[config.mk]
export PLATFORM = asap7
export DESIGN_NAME = pc_fetch_unit
export DESIGN_NICKNAME = d
export VERILOG_FILES = /design/src/rtl/kgp_pkg.sv /design/src/rtl/pc_fetch_unit.sv
export SDC_FILE = /design/constraint.sdc
export NUM_CORES = 1
export LEC_CHECK = 0
export BUFFER_PORTS_ARGS = -buffer_cell BUFx2_ASAP7_75t_R
export CORE_MARGIN = 0.75
export CORE_UTILIZATION = 45
export CORNER = BC
export CTS_BUF_LIST = BUFx4_ASAP7_75t_R BUFx8_ASAP7_75t_R
export CTS_CLUSTER_SIZE = 40
export DETAILED_ROUTE_END_ITERATION = 16
export GPL_TIMING_DRIVEN = 0
export PLACE_DENSITY = 0.81
export SKIP_LAST_GASP = 1
export SYNTH_ARGS = -nofsm -noshare
export SYNTH_HDL_FRONTEND = slang
export SYNTH_SLANG_ARGS = --single-unit
[constraint.sdc]
# times in ps, capacitances in fF
create_clock -name clk -period 175 [get_ports clk]
set_input_delay 26.25 -clock clk [delete_from_list [all_inputs] [get_ports clk]]
set_output_delay 26.25 -clock clk [all_outputs]
set_load 1 [all_outputs]
[src/rtl/kgp_pkg.sv]
// rtl/kgp_pkg.sv - shared widths, constants and fetch-state encoding for the PC/fetch unit
package kgp_pkg;

   localparam int                PC_W     = 12;
   localparam int                INSTR_W  = 32;
   localparam logic [PC_W-1:0]   RESET_PC = 12'h000;
   localparam logic [PC_W-1:0]   PC_STEP  = 12'd4;
   localparam logic [5:0]        HALT_OP  = 6'd63;

   typedef enum logic [1:0] {
      FETCH  = 2'd0,
      WAIT   = 2'd1,
      HOLD   = 2'd2,
      HALTED = 2'd3
   } fetch_state_e;

   function automatic logic is_halt(input logic [INSTR_W-1:0] word);
      return word[INSTR_W-1 -: 6] == HALT_OP;
   endfunction

endpackage

[src/rtl/pc_fetch_unit.sv]
// rtl/pc_fetch_unit.sv - PC register and instruction-fetch controller (imem req/ack in, decode valid/ready out)
module pc_fetch_unit
   import kgp_pkg::*;
(
   input  logic               clk,
   input  logic               rst,
   output logic               imemReq,
   output logic [PC_W-1:0]    imemAddr,
   input  logic               imemAck,
   input  logic [INSTR_W-1:0] imemData,
   output logic               instrValid,
   input  logic               instrReady,
   output logic [INSTR_W-1:0] instr,
   output logic [PC_W-1:0]    pc,
   input  logic               isBranch,
   input  logic [PC_W-1:0]    pcLabel,
   output logic               halted
);

   fetch_state_e       state_q, state_d;
   logic [PC_W-1:0]    pc_q, pc_d;
   logic [INSTR_W-1:0] instr_q, instr_d;
   logic               req_q, req_d;

   always_ff @(posedge clk or negedge rst) begin
      if (!rst) begin
         state_q <= FETCH;
         pc_q    <= RESET_PC;
         instr_q <= '0;
         req_q   <= 1'b0;
      end else begin
         state_q <= state_d;
         pc_q    <= pc_d;
         instr_q <= instr_d;
         req_q   <= req_d;
      end
   end

   always_comb begin
      state_d = state_q;
      case (state_q)
         FETCH:   state_d = WAIT;
         WAIT:    if (imemAck) state_d = is_halt(imemData) ? HALTED : HOLD;
         HOLD:    if (instrReady) state_d = FETCH;
         HALTED:  state_d = HALTED;
         default: state_d = FETCH;
      endcase
   end

   // Next-PC mux: branch target taken verbatim, sequential step wraps mod 2^PC_W.
   always_comb begin
      pc_d    = pc_q;
      instr_d = instr_q;
      if (state_q == WAIT && imemAck) begin
         instr_d = imemData;
      end
      if (state_q == HOLD && instrReady) begin
         pc_d = isBranch ? pcLabel : pc_q + PC_STEP;
      end
   end

   // Request is registered so it stays low in the FETCH cycle that follows reset.
   always_comb begin
      req_d      = (state_d == FETCH) || (state_d == WAIT);
      imemReq    = req_q;
      imemAddr   = pc_q;
      instrValid = (state_q == HOLD);
      halted     = (state_q == HALTED);
      instr      = instr_q;
      pc         = pc_q;
   end

endmodule

# Word level (Yosys, flattened, before mapping)
# Index checks and enable logic that the tools add are counted.
dict set report word_totals {
  register_bits 47
  input_bits 49
  output_inout_bits 59
  wordCells 20
}
dict set report op_classes {
  add_sub_neg 1
  eq_ne 5
  muxes 5
  reduce_logical 5
}
# operator count
set op_table {}
lappend op_table {{12-bit by 3-bit adder with 12-bit output (second input constant)} 1}
lappend op_table {{12-bit 2-to-1 mux} 1}
lappend op_table {{2-bit case mux with 4 select lines} 1}
lappend op_table {{6-bit equality test (second input constant)} 1}
lappend op_table {{2-bit by 1-bit equality test with 1-bit output (second input constant)} 2}
lappend op_table {{2-bit equality test (second input constant)} 2}
lappend op_table {{2-bit zero test} 2}
lappend op_table {{2-bit 2-to-1 mux} 2}
lappend op_table {{1-bit logical AND} 2}
lappend op_table {{1-bit logical OR} 1}
lappend op_table {{1-bit 2-to-1 mux} 1}

# Logic depth before layout (Yosys ltp)
# Gate-level depths: netlist (run 1).
dict set report depth {
  ltp_word 6
  mapped_depth 6
  depth_no_buf 4
}

# Worst setup path after synthesis (run 1)
# Ideal clock, no wire load.
dict set report synth_timing {
  path_type {flip-flop to flip-flop}
  startpoint {reg state_q[1]}
  endpoint {reg pc_q[10], in the netlist imemAddr[10]}
  setup_time_ps 14.7
  arrival_time_ps 142.1
  path_slack_ps 18.3
  stages_incl_launch_ff 7
  path_buffers 2
  period_less_slack_ps 156.7
  cell_sequence {DFFASRHQNx1 BUFx4f INVx2 AND3x1 BUFx3 AND5x1 OR3x1}
}
dict set report synth_via {
  elab_chain_cells 2
}
# element line
set synth_rtl {}
lappend synth_rtl {{from (decl)} pc_fetch_unit.sv:20} ;# fetch_state_e state_q, state_d;
lappend synth_rtl {{from (signal assigned)} pc_fetch_unit.sv:32} ;# state_q <= state_d;
lappend synth_rtl {{2-bit equality test} pc_fetch_unit.sv:57} ;# if (state_q == HOLD && instrReady) begin
lappend synth_rtl {{1-bit logical AND} pc_fetch_unit.sv:57}
lappend synth_rtl {{to (signal assigned)} pc_fetch_unit.sv:33} ;# pc_q <= pc_d;
lappend synth_rtl {{to (decl)} pc_fetch_unit.sv:21} ;# logic [PC_W-1:0] pc_q, pc_d;
# No other way between the ends.
# A chain may end at the register's enable or synchronous reset.

# Worst setup path after layout (run 1)
dict set report layout_timing {
  startpoint {reg pc_q[10], in the netlist imemAddr[10]}
  endpoint {out pc[10]}
}
# element line
set layout_lines {}
lappend layout_lines {{to (decl)} pc_fetch_unit.sv:14} ;# output logic [PC_W-1:0] pc,
# No word-level cell between the ends.

==> results.cfg, run 1 <==
[sta]
hold_violations = 0
worst-slew-pin-transition_ps = 154
setup_viol = 0
slew_headroom = 0.518
tns_ps = 0
period_minus_slack_ps = 169
fmax_mhz = 5930
rsz0062_at_grt = no
post-route-period-util = 0.964
finalMaxSlewViolations = 0
fin_skew_ps = 2.44

[route]
drtIter0Drc = 91
wl_m4_um = 84
via_count = 2776
avgRoutedWirePerCell_um = 1.47
drc = 0
wl_um = 720
wl_m2_um = 242
topRoutingLayerUsed = M5
vias_per_cell = 5.68
detail_route.first_pass.iterations = 2
ant_nets = 0
dr_wl_m3_um = 335

[flow_run]
maxCapViolCount = 0

[synthesis]
synth_top_area_share = 0.519
synth_top_area_cell = DFFASRHQNx1
synthDistinctLibCells = 27
syn_area_um2 = 34.3
synth.avg_cell_area_um2 = 0.135
seq_area_frac_synth = 0.519
synthCells = 255
ys_top_cells_by_area = DFFASRHQNx1 52%, AO21x1 9.9%, AND2x2 7.6%
ys_seq_elements = 47
yosysWarnings = 1

[worst_setup_path]
cp_max_fo = 4
cp-start-kind = register
end_kind = primary output
slowest_stage = DFFASRHQNx1
critPathMaxStageDelay_ps = 53
cp_common_cell = BUFx2
reg2reg_from = imemAddr[6]
arrival_ps = 142
reg2reg_depth = 5
required_ps = 149
crit_buf_inv = 3
r2r_slack_ps = 7
path_cells = INVx1 -> BUFx2 -> BUFx2
crit_family = flip-flops
path_class = register to primary output
reg2reg_to = imemAddr[11]

[clock_tree]
insertion_delay_ps = 43
cts_tree = done
clkTransAtPathRegs_ps = 20
root_buffer = BUFx4
cts.sinks = 47
htreeDepth = 2
cts.path.max_buffers = 2
cts_buffers = 5

[floorplanning]
dieArea_um2 = 105
dieHeight_um = 10.2
die_x_um = 10.2
initial_core_util = 0.457
pin_count = 108
fp-row-count = 32
core_area_um2 = 75.1

[power]
p_leak_nw = 22.7
switching_share = 0.345
p_sw_mw = 0.700
share_comb_of_total_power = 0.523
peakVddDrop_v = 0.00907
power_density_nw_per_um2 = 42700
cellInternalPower_mw = 1.33
seqPwrFrac = 0.372
pwr-share-clk = 0.105

[placed_design]
port_buffers = 107
gp_congestion = 0.539
hpwl_um = 545

[min_path]
hold_depth = 4
hold_end = imemReq
hold_class = input pin to register
min_from = imemAck

[cells_and_area]
fin_util = 0.633
layout_commonest_cell = BUFx2
n_antenna_cell = 0
drive_gt1_frac = 0.459
synthToLayoutAreaGrowth_pct = 38.6
nNetsFinal = 473
final_cell_mix = 130 x BUFx2, 52 x INVx1, 47 x DFFASRHQNx1, 47 x TIEHIx1, 39 x AO21x1

[global_route]
grt_pass1_vias = 2784
grt_pass1_wl_mm = 1.16
grt_max_degree = 48
track_usage = 0.0876
grt_overflow = 0

[outcome]
status = finished clean
metrics by stage:
stage / hold WS, ps / area, µm² / worst slack, ps / power (mW) / std cells
floorplan: 9.35 / 36.3 / 18.3 / 1.42 / 301
global placement: 41.5 / 46.0 / 12.2 / 1.77 / 472
detailed placement: 41.7 / 46.0 / 11.5 / 1.78 / 472
CTS: 2.40 / 47.2 / 3.22 / 2.01 / 486
global route: 1.08 / 47.6 / 0.364 / 2.11 / 489
finish: 3.15 / 47.6 / 6.28 / 2.03 / 489
metal layers:
metal  global-route usage  up-vias
M5                 0.0363        0
M2                  0.180     1420
M3                  0.177      198
M1                      -     1090
M7                      0        -
M4                 0.0357       68
M6                      0        0
cell usage after synthesis:
master        n
INVx1        52
DFFASRHQNx1  47
AO21x1       39
AND2x2       30
BUFx2        20
OR3x1        10
AND3x1        7
OA21x2        7
OR4x1         6
AO32x1        4
NAND2x1       4
NOR2x1        4
OR2x2         4
AND4x1        3
OA211x2       3
AOI22x1       2
BUFx6f        2
OAI21x1       2
AND5x1        1
AO22x1        1
BUFx3         1
BUFx4f        1
INVx2         1
INVx4         1
OA22x2        1
OAI22x1       1
TIEHIx1       1
sequential cells by signal, summed over array words and instances, names as in the netlist:
| name | flops |
|---|---|
| instr | 32 |
| state_q | 2 |
| imemAddr | 12 |
| imemReq | 1 |
layout make-up:
type,instances,area [µm²]
tie cells,47,2.06
multi-input cells,129,12.1
well taps,64,1.87
clock inverters,3,0.219
plain buffers,24,1.98
fillers,458,27.6
repair buffers,116,8.60
flip-flops and latches,47,17.8
inverters,54,2.42
clock buffers,5,0.510
worst min-delay path: stages:
cell	delay (ps)
BUFx2	12
NAND2x1	7
AOI22x1	9
INVx1	6
power groups by stage:
stage	sequential, mW	combinational, mW	clock, mW
floorplan	0.768	0.650	0
detailed placement	0.781	1.00	0
global route	0.767	1.12	0.227
global placement	0.778	0.994	0
CTS	0.760	1.04	0.216
finish	0.756	1.06	0.212
worst max-delay path by stage:
stage / from / endpoint / slack (ps) / cells past startpoint
after floorplan: state_q[1] / imemAddr[10] / 18 / 6
after global placement: imemAddr[2] / imemAddr[11] / 12 / 4
after detailed placement: imemAddr[2] / imemAddr[11] / 12 / 4
after CTS: state_q[1] / instrValid / 3 / 4
after global routing: imemAddr[10] / pc[10] / 0.4 / 3
final: imemAddr[10] / pc[10] / 6 / 3
logic make-up after synthesis:
| logic type | synth area share |
|---|---|
| buf+inv | 0.127 |
| other cells | 0.00127 |
| flops | 0.519 |
| compound gates | 0.172 |
| simple gates | 0.181 |
timing repair:
action                     CTS  global route
setup endpoints to repair    2             3
resized for setup            0             1
hold buffers                 3             0
hold endpoints to repair     2             0
setup buffers                3             3
Note: power is estimated with default switching activity, not from simulation.
==> run 2, diff against run 1 <==
--- a/config.mk
+++ b/config.mk
@@ -5,7 +5,7 @@
 export SDC_FILE = /design/constraint.sdc
 export NUM_CORES = 1
 export LEC_CHECK = 0
-export BUFFER_PORTS_ARGS = -buffer_cell BUFx2_ASAP7_75t_R
+export BUFFER_PORTS_ARGS = -buffer_cell BUFx4_ASAP7_75t_R
 export CORE_MARGIN = 0.75
 export CORE_UTILIZATION = 45
 export CORNER = BC
==> results.cfg, run 2 (synthesis results as in run 1) <==
[sta]
post-route-period-util = 0.976
slew_headroom = 0.733
worst-slew-pin-transition_ps = 85.4
rsz0062_at_grt = no
setup_viol = 0
fmax_mhz = 5850
hold_violations = 0
finalMaxSlewViolations = 0
fin_skew_ps = 2.75
tns_ps = 0
period_minus_slack_ps = 171

[worst_setup_path]
r2r_slack_ps = 8
cp-startpoint = imemAddr[5]
reg2reg_to = imemAddr[11]
reg2reg_depth = 5
path_class = register to primary output
end_kind = primary output
crit_end = pc[5]
cp_max_fo = 5
required_ps = 149
reg2reg_from = imemAddr[3]
arrival_ps = 145
cp-start-kind = register

[clock_tree]
htreeDepth = 2
cts_tree = done
cts.path.max_buffers = 2
clkTransAtPathRegs_ps = 20
cts_buffers = 5
insertion_delay_ps = 43
root_buffer = BUFx4
cts.sinks = 47

[outcome]
status = finished clean

[power]
p_leak_nw = 26.2
total_power_mw = 2.20
power_density_nw_per_um2 = 43400
peakVddDrop_v = 0.00856

[placed_design]
hpwl_um = 573
port_buffers = 107
gp_congestion = 0.539

[flow_run]
maxCapViolCount = 0

[floorplanning]
dieArea_um2 = 105
pin_count = 108
core_area_um2 = 75.1
dieHeight_um = 10.2
die_x_um = 10.2
fp-row-count = 32
initial_core_util = 0.457

[cells_and_area]
layout_commonest_cell = BUFx4
drive_gt1_frac = 0.461
multiInputGateArea_um2 = 12.1
final_cell_mix = 112 x BUFx4, 51 x INVx1, 47 x DFFASRHQNx1, 47 x TIEHIx1, 39 x AO21x1
fin_util = 0.675
synthToLayoutAreaGrowth_pct = 47.7
seqCellArea_um2 = 17.8
nFillCells = 430
n_antenna_cell = 0
largest_reg_flops = 32
nNetsFinal = 474

[route]
drtIter0Drc = 101
via_count = 2806
drc = 0
dr_wl_m3_um = 350
vias_per_cell = 5.74
detail_route.first_pass.iterations = 2
wl_um = 749
avgRoutedWirePerCell_um = 1.53
wl_m4_um = 89
wl_m2_um = 250
ant_nets = 0

[global_route]
grt_pass1_vias = 2707
grt_overflow = 0
grt_max_degree = 48
grt_pass1_wl_mm = 1.20
track_usage = 0.0903

[min_path]
hold_class = input pin to register
run 2: cell count changes in the layout (fill, tap and decap cells not counted):
cell	change
BUFx2	-108
BUFx6f	-1
INVx1	-1
BUFx3	+3
BUFx4	+107
run 2: critical path, cell delays in order (launching register included):
cell         delay (ps)
DFFASRHQNx1          56
INVx1                14
BUFx2                15
BUFx4                16
run 2: final cells by class:
type / count / area share
sequential: 47 / 0.352
multi-input combinational: 129 / 0.238
timing repair buffer: 118 / 0.235
inverter: 54 / 0.0480
tie: 47 / 0.0406
tap: 64 / 0.0368
buffer: 23 / 0.0362
clock buffer: 5 / 0.0101
clock inverter: 2 / 0.00316
run 2: layer usage:
layer,GRT usage,vias up,part of all wire
M1,-,1091,-
M2,0.191,1434,0.33
M3,0.178,206,0.47
M4,0.0365,75,0.12
M5,0.0384,0,0.077
M6,0,0,0
M7,0,-,0
run 2: report_power, final:
group / switching (mW) / internal (mW)
clock network: 0.129 / 0.0757
registers: 0.0835 / 0.669
logic: 0.488 / 0.756
run 2: timing repair:
action	CTS	global route
hold buffers	2	0
hold endpoints to repair	13	0
endpoints found under the setup margin	3	5
setup buffers	4	5
resized for setup	1	1
run 2: worst min-delay path by stage:
stage | to | cells past startpoint | slack (ps) | startpoint
floorplan | imemAddr[0] | 0 | 9 | rst
global placement | state_q[1] | 2 | 43 | instrReady
detailed placement | state_q[1] | 2 | 44 | instrReady
CTS | instr[31] | 2 | 2 | imemData[31]
global route | instr[31] | 2 | 0.3 | imemData[31]
finish | instr[31] | 2 | 3 | imemData[31]
run 2: through the flow:
stage,setup WS (ps),cell area [µm²],hold slack [ps],cells
floorplan,18.3,36.3,9.35,301
global placement,12.3,49.1,43.4,472
detailed placement,12.5,49.1,43.7,472
CTS,0.222,50.4,1.69,485
global route,0.363,50.7,0.313,489
finish,4.17,50.7,2.58,489
==> run 3, diff against run 2 <==
--- a/config.mk
+++ b/config.mk
@@ -5,6 +5,7 @@
 export SDC_FILE = /design/constraint.sdc
 export NUM_CORES = 1
 export LEC_CHECK = 0
+export ABC_AREA = 1
 export BUFFER_PORTS_ARGS = -buffer_cell BUFx4_ASAP7_75t_R
 export CORE_MARGIN = 0.75
 export CORE_UTILIZATION = 45
==> results.cfg, run 3 <==
[synthesis]
ys_top_cells_by_area = DFFASRHQNx1 50%, NOR2x1 11%, AO21x1 9.1%
synthDistinctLibCells = 30
synth_commonest_cells = 50 x INVx1, 47 x DFFASRHQNx1, 45 x NOR2x1
yosysWarnings = 1
synthArstFlopShare = 1.00
synth_top_area_share = 0.501
synth.avg_cell_area_um2 = 0.138
synth_top_area_cell = DFFASRHQNx1
syn_area_um2 = 35.6
synthFlopType = DFFASRHQNx1
synthCells = 258
ys_seq_elements = 47
seq_area_frac_synth = 0.501
synth_most_common_cell = INVx1

[cells_and_area]
instances_no_fill = 531
nFillCells = 377
layout_commonest_cell = BUFx4
drive_gt1_frac = 0.443
final_cell_mix = 111 x BUFx4, 53 x BUFx2, 49 x INVx1
fin_util = 0.718
nNetsFinal = 515
n_antenna_cell = 0
largest_reg_flops = 32
synthToLayoutAreaGrowth_pct = 54.4

[placed_design]
hpwl_um = 557
pre_cts_slack_ps = 4.27
place_inst = 474
port_buffers = 106
gp_congestion = 0.564

[outcome]
status = finished clean

[clock_tree]
cts.sinks = 47
cts_buffers = 5
root_buffer = BUFx4
cts_tree = done
cts.path.max_buffers = 2
insertion_delay_ps = 43
clkTransAtPathRegs_ps = 22
htreeDepth = 2

[route]
avgRoutedWirePerCell_um = 1.49
drtIter0Drc = 64
vias_per_cell = 5.52
drc = 0
via_count = 2930
wl_um = 793
dr_wl_m3_um = 385
detail_route.first_pass.iterations = 2
ant_nets = 0
wl_m2_um = 284
wl_m4_um = 85

[worst_setup_path]
slowest_stage = DFFASRHQNx1
crit_cells = 3
cp_max_fo = 3
reg2reg_to = instr[25]
required_ps = 149
cp-startpoint = state_q[0]
path_cells = INVx4 -> NOR2x2 -> BUFx4
r2r_slack_ps = 3
path_class = register to primary output
crit_buf_inv = 2
reg2reg_depth = 6
arrival_ps = 148
critPathMaxStageDelay_ps = 57
crit_end = instrValid
crit_family = flip-flops
reg2reg_from = state_q[1]
cp-start-kind = register
end_kind = primary output

[global_route]
grt_max_degree = 48
grt_pass1_wl_mm = 1.33
track_usage = 0.0929
grt_overflow = 0
grt_pass1_vias = 2926

[sta]
worst-slew-pin-transition_ps = 93.1
hold_violations = 0
fin_skew_ps = 2.27
fmax_mhz = 5730
post-route-period-util = 0.996
setup_viol = 0
rsz0062_at_grt = yes
postLayoutSetupSlackWorst_ps = 0.615
finalMaxSlewViolations = 0
slew_headroom = 0.709
period_minus_slack_ps = 174

[power]
peakVddDrop_v = 0.0107
power_density_nw_per_um2 = 43400
p_leak_nw = 28.2

[min_path]
hold_class = input pin to async pin

[floorplanning]
dieHeight_um = 10.4
core_area_um2 = 76.5
die_x_um = 10.4
fp-row-count = 32
pin_count = 108
initial_core_util = 0.465
dieArea_um2 = 108

[flow_run]
maxCapViolCount = 0
run 3: stage by stage:
stage	hold WS (ps)	power (mW)	TNS, ps	instance area (µm²)
after floorplan	9.35	1.55	0	37.6
after global placement	39.0	2.08	0	50.3
after detailed placement	39.3	2.09	0	50.3
after CTS	0.242	2.35	-1.14	54.0
after global routing	6.71	2.47	-8.75	54.9
final	2.61	2.39	0	54.9
run 3: worst register-to-register path, stage delays in order (launching register included):
cell         delay [ps]
DFFASRHQNx1          59
BUFx3                22
AND3x4               19
BUFx6f               17
BUFx6f               20
NOR2x1               11
AO21x1               12
run 3: how the worst min path moves through the flow:
| stage | startpoint | endpoint | cells after the start | slack, ps |
|---|---|---|---|---|
| 4_1_cts | pcLabel[10] | imemAddr[10] | 3 | 0.2 |
| 5_1_grt | rst | instr[21] | 2 | 7 |
| 2_1_floorplan | rst | imemAddr[0] | 0 | 9 |
| 3_3_place_gp | imemAddr[11] | imemAddr[11] | 1 | 39 |
| 6_report | rst | instr[21] | 2 | 3 |
| 3_5_place_dp | imemAddr[11] | imemAddr[11] | 1 | 39 |
run 3: repair_timing:
| action | CTS | global route |
|---|---|---|
| endpoints found under the hold margin | 53 | 3 |
| hold buffers | 37 | 3 |
| pin swaps | 0 | 1 |
| resized for setup | 0 | 3 |
| endpoints found under the setup margin | 2 | 15 |
| setup buffers | 3 | 6 |
run 3: kinds of logic after synthesis:
| kind of cell | count (synthesis) | share of synthesized area |
|---|---|---|
| AND/OR/NAND/NOR | 75 | 0.203 |
| buffers and inverters | 74 | 0.122 |
| AO/OA/AOI/OAI | 60 | 0.169 |
| flip-flops | 47 | 0.501 |
| XOR/XNOR | 1 | 0.00451 |
| other | 1 | 0.00123 |
run 3: layout make-up:
cell class / instances / area [µm²] / area share
buffer: 21 / 2.03 / 0.0369
clock buffer: 5 / 0.510 / 0.00929
clock inverter: 3 / 0.262 / 0.00478
inverter: 53 / 2.43 / 0.0443
multi-input combinational: 136 / 13.4 / 0.245
sequential: 47 / 17.8 / 0.324
tap: 64 / 1.87 / 0.0340
tie: 47 / 2.06 / 0.0374
timing repair buffer: 155 / 14.5 / 0.264
run 3: where the power goes:
group          switching [mW]  leakage (nW)  internal [mW]
registers               0.161          5.44          0.682
clock network           0.143         0.576         0.0805
logic                   0.514          22.2          0.806
run 3: metal layers:
metal,part of all wire,global-route usage,vias up
M3,0.49,0.184,228
M6,0,0,0
M4,0.11,0.0413,51
M1,-,-,1142
M2,0.36,0.198,1507
M5,0.045,0.0310,2
M7,0,0,-
